This design was run with a modified .lib file in place of the original IHP SG13G2 PDK's. Gate delays, capacitances and power were changed (see the excerpt below), so these are not the results of the original IHP SG13G2. The PDK's .lef, .gds and wire RC files are unchanged.

`src/rtl/noc_pkg.sv`:
```
// Shared NoC definitions: default flit width, router direction indices and
// the per-slot holding-register state encoding.
package noc_pkg;

    localparam int NOC_DATA_W = 16;
    localparam int NUM_DIRS   = 5;

    typedef enum logic [2:0] {
        PORT_N = 3'd0,
        PORT_S = 3'd1,
        PORT_W = 3'd2,
        PORT_E = 3'd3,
        PORT_L = 3'd4
    } port_e;

    typedef enum logic {
        SLOT_EMPTY = 1'b0,
        SLOT_FULL  = 1'b1
    } slot_state_e;

endpackage

```
`src/rtl/noc_out_slot.sv`:
```
// One-flit output holding register with valid/ready handshake.
// state      | meaning
// SLOT_EMPTY | no flit held, valid_o=0, data_o keeps last flit
// SLOT_FULL  | flit held and presented until ready_i is seen
module noc_out_slot
    import noc_pkg::*;
#(
    parameter int DATA_W = NOC_DATA_W
) (
    input  logic              clk_i,
    input  logic              rst_ni,
    input  logic              load_i,
    input  logic [DATA_W-1:0] data_i,
    input  logic              ready_i,
    output logic              ready_o,
    output logic              valid_o,
    output logic [DATA_W-1:0] data_o
);

    slot_state_e       r_state;
    slot_state_e       w_state_nxt;
    logic [DATA_W-1:0] r_data;

    always_ff @(posedge clk_i) begin
        if (!rst_ni) begin
            r_state <= SLOT_EMPTY;
            r_data  <= '0;
        end else begin
            r_state <= w_state_nxt;
            if (load_i) begin
                r_data <= data_i;
            end
        end
    end

    // Drain and reload in the same cycle keeps the slot FULL with the new flit.
    always_comb begin
        w_state_nxt = r_state;
        case (r_state)
            SLOT_EMPTY: if (load_i) w_state_nxt = SLOT_FULL;
            SLOT_FULL:  if (!load_i && ready_i) w_state_nxt = SLOT_EMPTY;
            default:    w_state_nxt = SLOT_EMPTY;
        endcase
    end

    assign ready_o = (r_state == SLOT_EMPTY) || ready_i;
    assign valid_o = (r_state == SLOT_FULL);
    assign data_o  = r_data;

endmodule

```
`src/rtl/noc_demux_1ton_reg.sv`:
```
// Registered 1-to-N flit demux with per-port holding slots and a saturating
// drop counter. Optional macro NOC_DEMUX_STATS_EN adds a delivered-flit counter.
module noc_demux_1ton_reg
    import noc_pkg::*;
#(
    parameter  int DATA_W     = NOC_DATA_W,
    parameter  int NUM_PORTS  = NUM_DIRS,
    parameter  int DROP_CNT_W = 8,
    localparam int SEL_W      = $clog2(NUM_PORTS)
) (
    input  logic                        clk_i,
    input  logic                        rst_ni,
    input  logic [DATA_W-1:0]           data_i,
    input  logic [SEL_W-1:0]            sel_i,
    input  logic                        valid_i,
    output logic                        ready_o,
    output logic [NUM_PORTS*DATA_W-1:0] data_o,
    output logic [NUM_PORTS-1:0]        valid_o,
    input  logic [NUM_PORTS-1:0]        ready_i,
    output logic                        drop_o,
`ifdef NOC_DEMUX_STATS_EN
    output logic [15:0]                 fwd_cnt_o,
`endif
    output logic [DROP_CNT_W-1:0]       drop_cnt_o
);

    logic [NUM_PORTS-1:0]  w_slot_ready;
    logic [NUM_PORTS-1:0]  w_load;
    logic                  w_in_range;
    logic                  w_ready;
    logic                  w_drop;
    logic                  r_drop;
    logic [DROP_CNT_W-1:0] r_drop_cnt;

    assign w_in_range = ({1'b0, sel_i} < (SEL_W+1)'(NUM_PORTS));

    // Out-of-range selects match no slot, so ready defaults to 1 for them.
    always_comb begin
        w_ready = 1'b1;
        w_load  = '0;
        for (int p = 0; p < NUM_PORTS; p++) begin
            if (sel_i == SEL_W'(p)) begin
                w_ready = w_slot_ready[p];
            end
        end
        for (int p = 0; p < NUM_PORTS; p++) begin
            w_load[p] = valid_i && w_ready && (sel_i == SEL_W'(p));
        end
    end

    assign ready_o = w_ready;
    assign w_drop  = valid_i && !w_in_range;

    for (genvar g = 0; g < NUM_PORTS; g++) begin : g_slot
        noc_out_slot #(
            .DATA_W (DATA_W)
        ) u_slot (
            .clk_i   (clk_i),
            .rst_ni  (rst_ni),
            .load_i  (w_load[g]),
            .data_i  (data_i),
            .ready_i (ready_i[g]),
            .ready_o (w_slot_ready[g]),
            .valid_o (valid_o[g]),
            .data_o  (data_o[g*DATA_W +: DATA_W])
        );
    end

    always_ff @(posedge clk_i) begin
        if (!rst_ni) begin
            r_drop     <= 1'b0;
            r_drop_cnt <= '0;
        end else begin
            r_drop <= w_drop;
            if (w_drop && (r_drop_cnt != {DROP_CNT_W{1'b1}})) begin
                r_drop_cnt <= r_drop_cnt + 1'b1;
            end
        end
    end

    assign drop_o     = r_drop;
    assign drop_cnt_o = r_drop_cnt;

`ifdef NOC_DEMUX_STATS_EN
    logic [15:0] w_fwd_inc;
    logic [15:0] r_fwd_cnt;

    always_comb begin
        w_fwd_inc = '0;
        for (int p = 0; p < NUM_PORTS; p++) begin
            w_fwd_inc = w_fwd_inc + 16'(valid_o[p] & ready_i[p]);
        end
    end

    always_ff @(posedge clk_i) begin
        if (!rst_ni) begin
            r_fwd_cnt <= '0;
        end else begin
            r_fwd_cnt <= r_fwd_cnt + w_fwd_inc;
        end
    end

    assign fwd_cnt_o = r_fwd_cnt;
`endif

endmodule

```
`config.mk`:
```
export PLATFORM = ihp-sg13g2
export DESIGN_NAME = noc_demux_1ton_reg
export DESIGN_NICKNAME = d
export VERILOG_FILES = /design/src/rtl/noc_pkg.sv /design/src/rtl/noc_out_slot.sv /design/src/rtl/noc_demux_1ton_reg.sv
export SDC_FILE = /design/constraint.sdc
export NUM_CORES = 1
export LEC_CHECK = 0
export ABC_AREA = 1
export BUFFER_PORTS_ARGS = -buffer_cell sg13g2_buf_1
export CAP_MARGIN = 20
export CORE_UTILIZATION = 40
export CTS_CLUSTER_SIZE = 5
export DETAILED_ROUTE_END_ITERATION = 8
export HOLD_SLACK_MARGIN = 0.12
export LIB_FILES = /design/modified/sg13g2_stdcell_typ_1p20V_25C.lib
export PLACE_DENSITY = 0.6
export SLEW_MARGIN = 5
export SYNTH_ARGS = -nofsm -noshare
export SYNTH_HDL_FRONTEND = slang
export SYNTH_SLANG_ARGS = --single-unit
export TNS_END_PERCENT = 50
```
`constraint.sdc`:
```
create_clock -name clk_i -period 3.2 [get_ports clk_i]
set_input_delay 0.8 -clock clk_i [delete_from_list [all_inputs] [get_ports clk_i]]
set_output_delay 0.8 -clock clk_i [all_outputs]
set_load 0.02 [all_outputs]
```
`ihp-sg13g2_excerpts/config.mk`:
```
# Some lines of ihp-sg13g2/config.mk
# A value set with ?= is a default, which the design's own settings replace.
export DONT_USE_CELLS += \
sg13g2_lgcp_1 \
sg13g2_sighold \
sg13g2_slgcp_1 \
sg13g2_dfrbp_2
export IO_PLACER_V ?= Metal2
export IO_PLACER_H ?= Metal3
export CORE_MARGIN ?= 17.5
export PLACE_DENSITY ?= 0.65
export MIN_ROUTING_LAYER    ?= Metal2
export MAX_ROUTING_LAYER    ?= Metal5
```
`ihp-sg13g2_excerpts/tech.lef`:
```
# Some lines of ihp-sg13g2/lef/sg13g2_tech.lef
LAYER Metal1
  TYPE ROUTING ;
  DIRECTION HORIZONTAL ;
  PITCH 0.42 ;
  WIDTH 0.16 ;
END Metal1
LAYER Metal2
  TYPE ROUTING ;
  DIRECTION VERTICAL ;
  PITCH 0.48 ;
  WIDTH 0.20 ;
END Metal2
LAYER Metal3
  TYPE ROUTING ;
  DIRECTION HORIZONTAL ;
  PITCH 0.42 ;
  WIDTH 0.20 ;
END Metal3
LAYER Metal4
  TYPE ROUTING ;
  DIRECTION VERTICAL ;
  PITCH 0.48 ;
  WIDTH 0.20 ;
END Metal4
LAYER Metal5
  TYPE ROUTING ;
  DIRECTION HORIZONTAL ;
  PITCH 0.42 ;
  WIDTH 0.20 ;
END Metal5
# Some lines of ihp-sg13g2/lef/sg13g2_stdcell.lef
SITE CoreSite
  CLASS CORE ;
  SIZE 0.48 BY 3.78 ;
END CoreSite
```
`ihp-sg13g2_excerpts/setRC.tcl`:
```
# Some lines of ihp-sg13g2/setRC.tcl
# Resistance in kohm and capacitance in pF, per um of wire. Final timing uses extracted values instead.
set_layer_rc -layer Metal2 -resistance 2.53519E-03 -capacitance 1.69121E-04
set_layer_rc -layer Metal3 -resistance 1.54329E-03 -capacitance 1.82832E-04
set_layer_rc -layer Metal4 -resistance 6.31424E-04 -capacitance 1.66454E-04
set_layer_rc -layer Metal5 -resistance 6.84051E-04 -capacitance 8.57431E-05
set_wire_rc -signal -resistance 2.07259E-03 -capacitance 1.73072E-04
set_wire_rc -clock -resistance 2.48603E-03 -capacitance 1.44812E-04
```
`ihp-sg13g2_excerpts/modified/cells.lib`:
```
/* modified .lib: these are not the original PDK's values */
/* Excerpt of the modified library that the flow read. Cells: for some kinds of gate, the type with
   the most total area after synthesis of run 1. It also covers part of the worst setup path after
   layout of run 1. Some of that path's arcs have their delay table, with only the index points near
   the path's slews and loads. Further tables are examples, with their first few index points only.
   Everything else is left out. */
/* /design/modified/sg13g2_stdcell_typ_1p20V_25C.lib (modified) */
library (sg13g2_stdcell_typ_1p20V_25C) {
  delay_model : table_lookup;
  capacitive_load_unit (1,pf);
  leakage_power_unit : "1pW";
  time_unit : "1ns";
  voltage_unit : "1V";
  input_threshold_pct_fall : 50;
  input_threshold_pct_rise : 50;
  nom_voltage : 1.2;
  output_threshold_pct_fall : 50;
  output_threshold_pct_rise : 50;
  slew_lower_threshold_pct_fall : 20;
  slew_lower_threshold_pct_rise : 20;
  slew_upper_threshold_pct_fall : 80;
  slew_upper_threshold_pct_rise : 80;
  power_lut_template (POWER_7x7ds1) {
    variable_1 : input_transition_time;
    variable_2 : total_output_net_capacitance;
  }
  lu_table_template (TIMING_DELAY_7x7ds1) {
    variable_1 : input_net_transition;
    variable_2 : total_output_net_capacitance;
  }
  power_lut_template (passive_POWER_7x1ds1) {
    variable_1 : input_transition_time;
  }
  cell (sg13g2_a21oi_1) {
    area : 9.072;
    cell_leakage_power : 62.9624;
    pin (Y) {
      direction : "output";
      function : "!((A1*A2)+B1)";
      timing () {
        related_pin : "A2";
        timing_sense : negative_unate;
        timing_type : combinational;
        cell_rise (TIMING_DELAY_7x7ds1) {
          index_1 ("0.0186, 0.0966");
          index_2 ("0.001, 0.0234, 0.039");
          values ( \
            "0.0670335, 0.22747, 0.337694", \
            "0.101412, 0.267957, 0.378352" \
          );
        }
      }
    }
    pin (A1) {
      direction : "input";
      capacitance : 0.0022303;
    }
    pin (A2) {
      direction : "input";
      capacitance : 0.00225662;
    }
    pin (B1) {
      direction : "input";
      capacitance : 0.00212993;
    }
  }
  cell (sg13g2_buf_1) {
    area : 7.2576;
    pin (X) {
      direction : "output";
      function : "A";
      timing () {
        related_pin : "A";
        timing_sense : positive_unate;
        timing_type : combinational;
        cell_fall (TIMING_DELAY_7x7ds1) {
          index_1 ("0.0186, 0.0966");
          index_2 ("0.001, 0.0234, 0.039");
          values ( \
            "0.0542792, 0.111128, 0.147057", \
            "0.0880457, 0.1464, 0.182398" \
          );
        }
      }
    }
    pin (A) {
      direction : "input";
      capacitance : 0.00215022;
    }
  }
  cell (sg13g2_buf_8) {
    area : 23.5872;
    cell_leakage_power : 318.637;
    pin (X) {
      direction : "output";
      function : "A";
      internal_power () {
        related_pin : "A";
        rise_power (POWER_7x7ds1) {
          index_1 ("0.0186, 0.0966, 0.174");
          index_2 ("0.001, 0.1872");
          values ( \
            "0.0214055, 0.0238536", \
            "0.0209838, 0.0226778", \
            "0.0212473, 0.0223233" \
          );
        }
      }
    }
    pin (A) {
      direction : "input";
      capacitance : 0.00813749;
    }
  }
  cell (sg13g2_dfrbpq_1) {
    area : 48.9888;
    cell_leakage_power : 362.466;
    pin (Q) {
      direction : "output";
      function : "IQ";
      timing () {
        related_pin : "CLK";
        timing_sense : non_unate;
        timing_type : rising_edge;
        cell_rise (TIMING_DELAY_7x7ds1) {
          index_1 ("0.0186, 0.0966, 0.174");
          index_2 ("0.001, 0.0234, 0.039");
          values ( \
            "0.24072, 0.341196, 0.407903", \
            "0.29858, 0.399941, 0.466826", \
            "0.33811, 0.439285, 0.506153" \
          );
        }
      }
    }
    pin (CLK) {
      direction : "input";
      capacitance : 0.00213265;
      internal_power () {
        rise_power (passive_POWER_7x1ds1) {
          index_1 ("0.0186, 0.0966");
          values ( \
            "0.00596527, 0.00575667" \
          );
        }
      }
    }
    pin (D) {
      direction : "input";
      capacitance : 0.00109311;
    }
    pin (RESET_B) {
      direction : "input";
      capacitance : 0.00391673;
    }
    ff (IQ,IQN) {
      clear : "RESET_B'";
      clocked_on : "CLK";
      next_state : "D";
    }
  }
  cell (sg13g2_inv_1) {
    area : 5.4432;
    cell_leakage_power : 40.9521;
    pin (Y) {
      direction : "output";
      function : "!(A)";
      timing () {
        related_pin : "A";
        timing_sense : negative_unate;
        timing_type : combinational;
        cell_fall (TIMING_DELAY_7x7ds1) {
          index_1 ("0.0186, 0.0966, 0.174");
          index_2 ("0.001, 0.0234, 0.039");
          values ( \
            "0.0188896, 0.0685408, 0.101278", \
            "0.0377, 0.111957, 0.147708", \
            "0.0478865, 0.1443, 0.186363" \
          );
        }
      }
    }
    pin (A) {
      direction : "input";
      capacitance : 0.00232263;
    }
  }
  cell (sg13g2_nand2_1) {
    area : 7.2576;
    pin (Y) {
      direction : "output";
      function : "!(A*B)";
      timing () {
        related_pin : "A";
        timing_sense : negative_unate;
        timing_type : combinational;
        cell_fall (TIMING_DELAY_7x7ds1) {
          index_1 ("0.0186, 0.0966, 0.174");
          index_2 ("0.001, 0.0234");
          values ( \
            "0.0494449, 0.203593", \
            "0.0868072, 0.271582", \
            "0.107867, 0.329965" \
          );
        }
      }
    }
    pin (A) {
      direction : "input";
      capacitance : 0.00239532;
    }
    pin (B) {
      direction : "input";
      capacitance : 0.00247184;
    }
  }
  cell (sg13g2_nand2_2) {
    area : 10.8864;
    cell_leakage_power : 65.8439;
    pin (Y) {
      direction : "output";
      function : "!(A*B)";
    }
    pin (A) {
      direction : "input";
      capacitance : 0.00464104;
    }
    pin (B) {
      direction : "input";
      capacitance : 0.0047419;
    }
  }
  cell (sg13g2_nor2b_1) {
    area : 9.072;
    pin (Y) {
      direction : "output";
      function : "!(A+!B_N)";
      timing () {
        related_pin : "A";
        timing_sense : negative_unate;
        timing_type : combinational;
        cell_fall (TIMING_DELAY_7x7ds1) {
          index_1 ("0.0186, 0.0966");
          index_2 ("0.001, 0.0234, 0.039");
          values ( \
            "0.0240514, 0.0810838, 0.119032", \
            "0.0473871, 0.131767, 0.173011" \
          );
        }
      }
    }
    pin (A) {
      direction : "input";
      capacitance : 0.00228031;
    }
    pin (B_N) {
      direction : "input";
      capacitance : 0.00176743;
    }
  }
  cell (sg13g2_nor2b_2) {
    area : 12.7008;
    pin (Y) {
      direction : "output";
      function : "!(A+!B_N)";
      timing () {
        related_pin : "A";
        timing_sense : negative_unate;
        timing_type : combinational;
        cell_rise (TIMING_DELAY_7x7ds1) {
          index_1 ("0.0186, 0.0966");
          index_2 ("0.001, 0.0468, 0.078");
          values ( \
            "0.0337941, 0.18361, 0.282801", \
            "0.0564358, 0.222467, 0.321813" \
          );
        }
      }
    }
    pin (A) {
      direction : "input";
      capacitance : 0.00442389;
    }
    pin (B_N) {
      direction : "input";
      capacitance : 0.00209077;
    }
  }
  cell (sg13g2_nor3_2) {
    area : 16.3296;
    cell_leakage_power : 115.14;
    pin (Y) {
      direction : "output";
      function : "!(A+B+C)";
      timing () {
        related_pin : "A";
        timing_sense : negative_unate;
        timing_type : combinational;
        cell_rise (TIMING_DELAY_7x7ds1) {
          index_1 ("0.0186, 0.0966");
          index_2 ("0.001, 0.0468, 0.078");
          values ( \
            "0.0768024, 0.301964, 0.453012", \
            "0.104379, 0.332058, 0.483652" \
          );
        }
      }
      internal_power () {
        related_pin : "C";
        rise_power (POWER_7x7ds1) {
          index_1 ("0.0186, 0.0966, 0.174");
          index_2 ("0.001, 0.0468");
          values ( \
            "0.00399505, 0.00453009", \
            "0.00387293, 0.00422019", \
            "0.00405855, 0.00409304" \
          );
        }
      }
    }
    pin (A) {
      direction : "input";
      capacitance : 0.00449256;
    }
    pin (B) {
      direction : "input";
      capacitance : 0.0044864;
    }
    pin (C) {
      direction : "input";
      capacitance : 0.00434604;
    }
  }
  cell (sg13g2_tiehi) {
    area : 7.2576;
    cell_leakage_power : 34.8397;
    pin (L_HI) {
      direction : "output";
      function : "1";
    }
  }
  cell (sg13g2_xnor2_1) {
    area : 14.5152;
    cell_leakage_power : 161.657;
    pin (Y) {
      direction : "output";
      function : "!(A^B)";
      timing () {
        related_pin : "A";
        timing_sense : non_unate;
        timing_type : combinational;
        cell_rise (TIMING_DELAY_7x7ds1) {
          index_1 ("0.0186, 0.0966");
          index_2 ("0.001, 0.0234");
          values ( \
            "0.0745227, 0.255389", \
            "0.112255, 0.299459" \
          );
        }
      }
    }
    pin (A) {
      direction : "input";
      capacitance : 0.00421634;
    }
    pin (B) {
      direction : "input";
      capacitance : 0.00381623;
    }
  }
}
```
Results with the modified .lib:
After elaboration in Yosys (flattened, before gate mapping)
Cells that the tools add are included.
Widths: inputs -> output; s select.

word-level totals
  register bits after elaboration = 94
  input port bits = 27
  output and inout port bits = 95
  logic and storage cells = 69

operators by class
  $add $sub $neg = 1
  order comparisons = 1
  equality and inequality tests = 5
  muxes and demuxes = 20
  bitwise logic cells = 5
  reduce and logical (&&, ||, !) cells = 25

operators by type and width
  operator             count
  $mux 1               15
  $logic_and 1x1->1    13
  $pmux 1 s2           5
  $add 8x1->8 const B  1
  $ne 8x8->1 const B   1
  $eq 3x2->1 const B   2
  $logic_not 1->1      6
  $logic_or 1x1->1     5
  $not 1->1            5
  $eq 3x1->1 const B   1
  $eq 3x3->1 const B   1
  $logic_not 3->1      1
  $lt 3x3->1 const B   1

Depth between registers and ports, before layout
Gate-level depths: netlist of run 1.

  depth after elaboration = 13
  depth in mapped cells = 11
  depth with buffers taken out = 11

Cells and area by module
A second synthesis of run 1 with hierarchy kept.

unflattened totals
  cells, all modules = 477
  area, all modules = 8,698.2 um^2

modules (own cells, without submodules)
  module              times used  cells each  area each (um^2)  seq. area each (um^2)
  noc_out_slot        5           76          1,507.8           832.8
  noc_demux_1ton_reg  1           97          1,159.4           440.9

Worst setup path before layout of run 1
No wires, ideal clock.

  path kind = input port to output port
  start = in sel_i[2]
  end = out ready_o
  arrival = 1.495 ns
  required time = 2.400 ns
  setup slack = 0.905 ns
  stages = 8
  path through = nor3_1 -> a21oi_2 -> a21oi_1 -> nor2b_1 -> nor2b_2 -> buf_8 -> buf_1 -> inv_1

on the way
  cells in the longest elaborated chain, start to end = 6
  elaborated cells on any way between the ends = 10

RTL lines
  element               RTL line                  text
  from (decl)           noc_demux_1ton_reg.sv:14  input logic [SEL_W-1:0] sel_i,
  $logic_not 3->1       noc_demux_1ton_reg.sv:42  if (sel_i == SEL_W'(p)) begin
  $mux 1 (4 in series)  noc_demux_1ton_reg.sv:42
  $mux 1 (*)            noc_demux_1ton_reg.sv:42
  to (decl)             noc_demux_1ton_reg.sv:16  output logic ready_o,

Every way passes the cells marked *; elsewhere a longest branch is shown, timed or not.

Worst setup path in the final report of run 1
  start = in sel_i[1]
  end = out ready_o

The elaborated chain is that of the path after synthesis.

The excerpt's cells in the synthesized netlist of run 1
cells by type
  cell             count  area of all instances (um^2)
  dfrbpq_1         94     4,604.9
  nor3_2           46     751.2
  buf_8            10     235.9
  buf_1            29     210.5
  inv_1            18     98.0
  a21oi_1          10     90.7
  nor2b_1          9      81.6
  nand2_2          3      32.7
  xnor2_1          1      14.5
  nor2b_2          1      12.7
  nand2_1          1      7.3
  tiehi            1      7.3
  other types (8)  239    2,222.6
  all cells        462    8,369.8

Cell delays on the worst setup path of the routed design of run 1
With extracted wires. A load is pins plus wire; the timer also models wire resistance, so a delay can differ from the table's value at that load.

launch
  path kind = input port to output port
  arrival at the input port = 0.8000 ns

arc by arc
  cell     timing arc  edge in and out  wire delay to the input (ns)  input slew (ns)  fanout  load capacitance (pF)  cell delay (ns)  arrival at the output (ns)
  buf_1    A -> X      fall -> fall     0.0000                        0.0001           5       0.0280                 0.1130           0.9130
  nor3_2   A -> Y      fall -> rise     0.0005                        0.0952           2       0.0072                 0.1345           1.0480
  nand2_1  A -> Y      rise -> fall     0.0000                        0.0950           1       0.0061                 0.1283           1.1764
  a21oi_1  A2 -> Y     fall -> rise     0.0001                        0.0946           1       0.0057                 0.1357           1.3122
  nor2b_1  A -> Y      rise -> fall     0.0000                        0.0942           1       0.0049                 0.0613           1.3736
  nor2b_2  A -> Y      fall -> rise     0.0000                        0.0396           2       0.0061                 0.0571           1.4307
  inv_1    A -> Y      rise -> fall     0.0000                        0.0502           1       0.0080                 0.0450           1.4758
  buf_1    A -> X      fall -> fall     0.0001                        0.0338           1       0.0230                 0.1168           1.5926

end of the path
  arrival = 1.5929 ns
  required time = 2.4000 ns
  setup slack = 0.8071 ns

Results with the modified .lib:
==> results of run 1 <==
## per-layer routing
layer | up-vias | wire length (µm) | global-route usage, %
Metal5 | - | 0 | 0
Metal4 | 0 | 243 | 0.04194
Metal3 | 56 | 8485 | 13.10
Metal2 | 1715 | 10110 | 20.02
Metal1 | 2071 | - | -
## layout make-up
cell class	count	area, µm²	area share (%)
Sequential cell	94	4605	43.35
Multi-Input combinational cell	306	3182	29.96
Timing Repair Buffer	175	1274	11.99
Clock buffer	17	749.3	7.054
Tie cell	94	682.2	6.422
Inverter	21	119.8	1.127
Clock inverter	2	10.89	0.1025
## cell usage after synthesis
library cell	number
tiehi	1
nor3_1	50
buf_2	1
dfrbpq_1	94
a21oi_1	10
nor3_2	46
buf_8	10
nor2_2	42
nor2b_2	1
nor2b_1	9
nor4_1	64
xnor2_1	1
nor2_1	77
a21oi_2	1
a22oi_1	1
buf_1	29
nand2_2	3
nand2_1	1
inv_1	18
inv_2	3
## kinds of logic after synthesis
logic type / Yosys count / synth area share, %
other: 1 / 0.08671
XOR/XNOR: 1 / 0.1734
AND/OR/NAND/NOR: 293 / 36.46
buffers and inverters: 61 / 6.872
AO/OA/AOI/OAI: 12 / 1.387
flip-flops: 94 / 55.02
## registers in the layout, summed over array words and instances (netlist names)
signal	cells
drop_o	1
g_slot.u_slot.valid_o	5
g_slot.u_slot.data_o	80
drop_cnt_o	8
## final timing paths
path / to / slack, ns / cells past startpoint
max: ready_o / 0.81 / 8
min: g_slot[0].u_slot.data_o[15] / 0.42 / 2
max reg2reg: g_slot[1].u_slot.data_o[5] / 1.14 / 12
min reg2reg: g_slot[0].u_slot.data_o[15] / 0.42 / 2
## stage by stage
step                      instances  setup slack [ns]
after detailed placement        690            0.5741
after CTS                       709            0.8117
after global placement          690            0.6900
after global routing            709            0.6818
after floorplan                 555            0.9051
final                           709            0.8071
## report_power, final
part,total (µW),internal [µW],switching [µW]
registers,895,883,11.9
logic,144,30.5,113
clock network,752,435,317
## worst max-delay path, cell delays in order
cell and delay [ns]:
buf_1 0.11, nor3_2 0.13, nand2_1 0.13, a21oi_1 0.14, nor2b_1 0.06, nor2b_2 0.06, inv_1 0.05, buf_1 0.12
==> impl_results.md, run 1 <==
* Outcome: finished, violations left
* Violated checks: fanout limit
* Min-delay src: g_slot[0].u_slot.data_o[15]
* GRT Resource Usage Total at 8.117%
* Setup violations, final at 0
* IO Count at 122
* CP Class: primary input to output port
* CTS buffer count at 17
* ANT nets after route at 0
* Worst vdd rail ir drop at 3.628 mV
* Antenna violations before repair at 0
* Max-slew headroom at the worst pin at 87.98%
* Clock-pin slew on the worst setup and hold paths at 0.03 ns
* Worst Setup SP: sel_i[1]
* Total core area at 20140 µm²
* Clock Latency Late Sink at 0.31 ns
* H-tree levels at 4
* Initial drt markers at 196
* Sequential element share of the synthesized area at 55.02%
* Initial DRT Pass Iterations at 6
* Util after Layout at 52.75%
* Share of layout cells above drive strength 1 at 16.22%
* Vias in the first global route at 4145
* Number of fill cells at 1147
* Tcrit/Tclk final at 74.78%
* CTS max path bufs at 2
* First-pass GRT wire length at 29120 µm
* Root Buffer: buf_8
* Nets@finish at 736
* Final Skew at 0.01099 ns
* Die extent in x at 179.7 µm
* Syn Area/Cell at 18.12 µm²
* Max Cap Violations at 0
* Vias post-DR at 3842
* Layout area overhead at 26.92%
* Mapped Cells at 462
* Fmax achieved at 417.9 MHz
* Reg-to-Reg Start: g_slot[0].u_slot.valid_o
* Total grt overflow at 0
* Hold-fix buffers, CTS at 0
* Pin count of the biggest net entering global routing at 17
* Pins over their slew limit at 0
* Final GP Congestion at 0.5183
* CTS tree: done
* Routed WL at 18840 µm
* Commonest cells after routing, fill and taps aside: buf_1 (173), dfrbpq_1 (94), tiehi (94), nor2_1 (77), nor4_1 (64)
* Row count at 37
* Worst EP arrival at 1.59 ns
* N_diodes at 0
* CP Launch Type: primary input
* Top cell type's share of synthesized area at 55.02%
* Yosys cell types at 20
* Final instance area at 10620 µm²
* Power per cell area at 168.6 nW/µm²
* Tapcells at 0
* Post-Route Setup TNS at 0 ns
* Commonest non-fill, non-tap cell in the layout: buf_1
* Post-CTS Resized at 0
* Setup repair after global routing missed its margin: no
* Endpoints failing hold at 0
* IO buf count at 121
* Total number of yosys warnings at 1
* Netlist Area Pre-Place at 8370 µm²
* Final hold slack at 0.4231 ns
* Pleak at 0.3866 µW
* Residual DRC at 0
* Synth area leader: dfrbpq_1
* Total placed instance area at 9863 µm²
* Area of the die at 32280 µm²
* Die Ht at 179.7 µm
* Worst hold path class: flip-flop to flip-flop
* Critical Path RT at 2.40 ns
* Main area contributors after synthesis: dfrbpq_1 (55%), nor3_2 (9.0%), nor4_1 (8.3%)
* Hpwl dp at 15350 µm
* Sinks on Clock Net at 94
* DR WL/cell at 26.57 µm
* Vias per inst at 5.419
* Total Power at 1791 µW
* Maximum fanout along the worst path at 5
* Setup Fix Bufs, Post-CTS at 0
* Yosys reg bits at 94
* Fin crit period at 2.393 ns
* Initial core utilization at 41.56%
* Worst setup EP type: output port
* Max-fanout violation count at 1
* Worst slew pin tran at 0.3013 ns
Power figures use the tool's default switching activity.
==> inputs of run 2 (changes only) <==
clock period = 2.4 ns   (was 3.2 ns; I/O delays follow)
Results with the modified .lib:
==> run 2 against run 1 <==
Against the previous run:
- the run still ends with fanout limit unresolved
- cell count unchanged
- non-clock buffer count unchanged
- sequential share of layout area about the same
- die area unchanged
- hold slack got worse by 0.0010 ns
- critical endpoint unchanged
- clock-buffer cell count unchanged
- utilization about the same
- global-route usage about the same
==> impl_results.md, run 2 (synthesis results as in run 1) <==
* Hold Path Depth at 2
* Worst setup EP type: output port
* Slowest stage cell, crit path: nor2b_2
* Endpoints failing hold at 0
* CTS buffer count at 17
* Routed WL at 18860 µm
* IO buf count at 121
* Setup Fix Bufs, Post-CTS at 0
* Util after Layout at 52.74%
* Antenna violations before repair at 0
* Worst hold path class: flip-flop to flip-flop
* Worst vdd rail ir drop at 3.190 mV
* Worst EP arrival at 1.46 ns
* Fin crit period at 2.059 ns
* Commonest non-fill, non-tap cell in the layout: buf_1
* Nets@finish at 736
* Sinks on Clock Net at 94
* Fmax achieved at 485.6 MHz
* Total core area at 20140 µm²
* Min-delay src: drop_cnt_o[7]
* Die extent in x at 179.7 µm
* Vias post-DR at 3906
* Setup violations, final at 0
* Total grt overflow at 0
* Violated checks: fanout limit
* Residual DRC at 0
* Tapcells at 0
* Reg-to-reg slack, setup at 0.62 ns
* Family with the most delay on the worst path: buffers and inverters
* ANT nets after route at 0
* Layout area overhead at 26.90%
* Setup repair after global routing missed its margin: no
* Final GP Congestion at 0.5090
* Post-Route Setup TNS at 0 ns
* DR WL/cell at 26.60 µm
* Initial drt markers at 139
* N_diodes at 0
* Die Ht at 179.7 µm
* Row count at 37
* Wire length on Metal2 at 9803 µm
* Pin count of the biggest net entering global routing at 17
* Share of layout cells above drive strength 1 at 16.08%
* Reg2Reg Depth at 10
* Power per cell area at 224.8 nW/µm²
* Post-CTS Resized at 0
* Outcome: finished, violations left
* Maximum fanout along the worst path at 7
* Final Skew at 0.003566 ns
* Clock-pin slew on the worst setup and hold paths at 0.03 ns
* GRT Resource Usage Total at 8.080%
* CP Launch Type: primary input
* Area of the die at 32280 µm²
* Max Cap Violations at 0
* Initial core utilization at 41.56%
* Worst slew pin tran at 0.2805 ns
* H-tree levels at 4
* CTS max path bufs at 2
* Root Buffer: buf_8
* CP Buf/Inv Count at 4
* First-pass GRT wire length at 28800 µm
* Pins over their slew limit at 0
* Critical Path RT at 1.80 ns
* Metal4 Wirelength at 313 µm
* R2r endpoint: g_slot[0].u_slot.data_o[6]
* Crit-path max cell delay at 0.14 ns
* Pleak at 0.3845 µW
* CP Cell Sequence: buf_1, inv_1, nor3_2, a21oi_2, a21oi_1, nor2b_1, nor2b_2, inv_1, buf_1
* Vias per inst at 5.509
* Clock Latency Late Sink at 0.30 ns
* Commonest cells after routing, fill and taps aside: buf_1 (174), dfrbpq_1 (94), tiehi (94), nor2_1 (77), nor4_1 (64)
* Hpwl dp at 15180 µm
* WL Metal3 at 8700 µm
* CTS tree: done
* Hold Path End: drop_cnt_o[7]
* Total Power at 2388 µW
* Hold-fix buffers, CTS at 0
* Max FFs per register at 80
* CP Class: primary input to output port
* Reg-to-Reg Start: g_slot[0].u_slot.valid_o
* Tcrit/Tclk final at 85.81%
* Max-slew headroom at the worst pin at 88.81%
* IO Count at 122
* Max-fanout violation count at 1
* Initial DRT Pass Iterations at 6
* Vias in the first global route at 4124
## run 2: cell count changes in the layout (fill, tap and decap cells not counted)
cell | before | now
buf_2 | 2 | 1
buf_1 | 173 | 174
## run 2: stage by stage
step	hold WS [ns]	setup WS (ns)	area, µm²	cells
2_1_floorplan	0.4733	0.5051	9045	555
3_3_place_gp	0.4044	0.3010	9861	690
3_5_place_dp	0.4134	0.2361	9861	690
4_1_cts	0.4276	0.3571	10620	709
5_1_grt	0.4379	0.1992	10620	709
6_report	0.4221	0.3406	10620	709
## run 2: worst reg2reg max path, delay by kind of cell (launching register included)
| kind | cells | stage delay (ns) |
|---|---|---|
| flops | 1 | 0.27 |
| simple gates | 6 | 0.67 |
| compound gates | 1 | 0.11 |
| buf+inv | 3 | 0.53 |
## run 2: worst max-delay path by stage
stage	startpoint	to	slack, ns	depth (start not counted)
global placement	sel_i[1]	g_slot[0].u_slot.data_o[12]	0.30	12
floorplan	sel_i[2]	ready_o	0.51	8
finish	sel_i[0]	ready_o	0.34	9
CTS	sel_i[0]	ready_o	0.36	9
global route	sel_i[1]	ready_o	0.20	8
detailed placement	sel_i[0]	g_slot[0].u_slot.data_o[9]	0.24	12
## run 2: report_power, final
part	internal, µW	switching (µW)	total, µW
Combinational	40.6	151	192
Sequential	1180	15.6	1190
Clock	580	423	1000
Total	1800	590	2390
## run 2: routing by layer
metal / share of wire (%) / GRT usage [%] / up-vias
Metal5: 0.21 / 0 / -
Metal4: 1.7 / 0 / 6
Metal3: 46 / 13.32 / 77
Metal2: 52 / 19.61 / 1753
Metal1: - / - / 2070
## run 2: area by class of cell
| cell class | count | area [µm²] |
|---|---|---|
| fill | 1162 | 9518 |
| sequential | 94 | 4605 |
| multi-input combinational | 306 | 3182 |
| timing repair buffer | 175 | 1272 |
| clock buffer | 17 | 749.3 |
| tie | 94 | 682.2 |
| inverter | 21 | 119.8 |
| clock inverter | 2 | 10.89 |
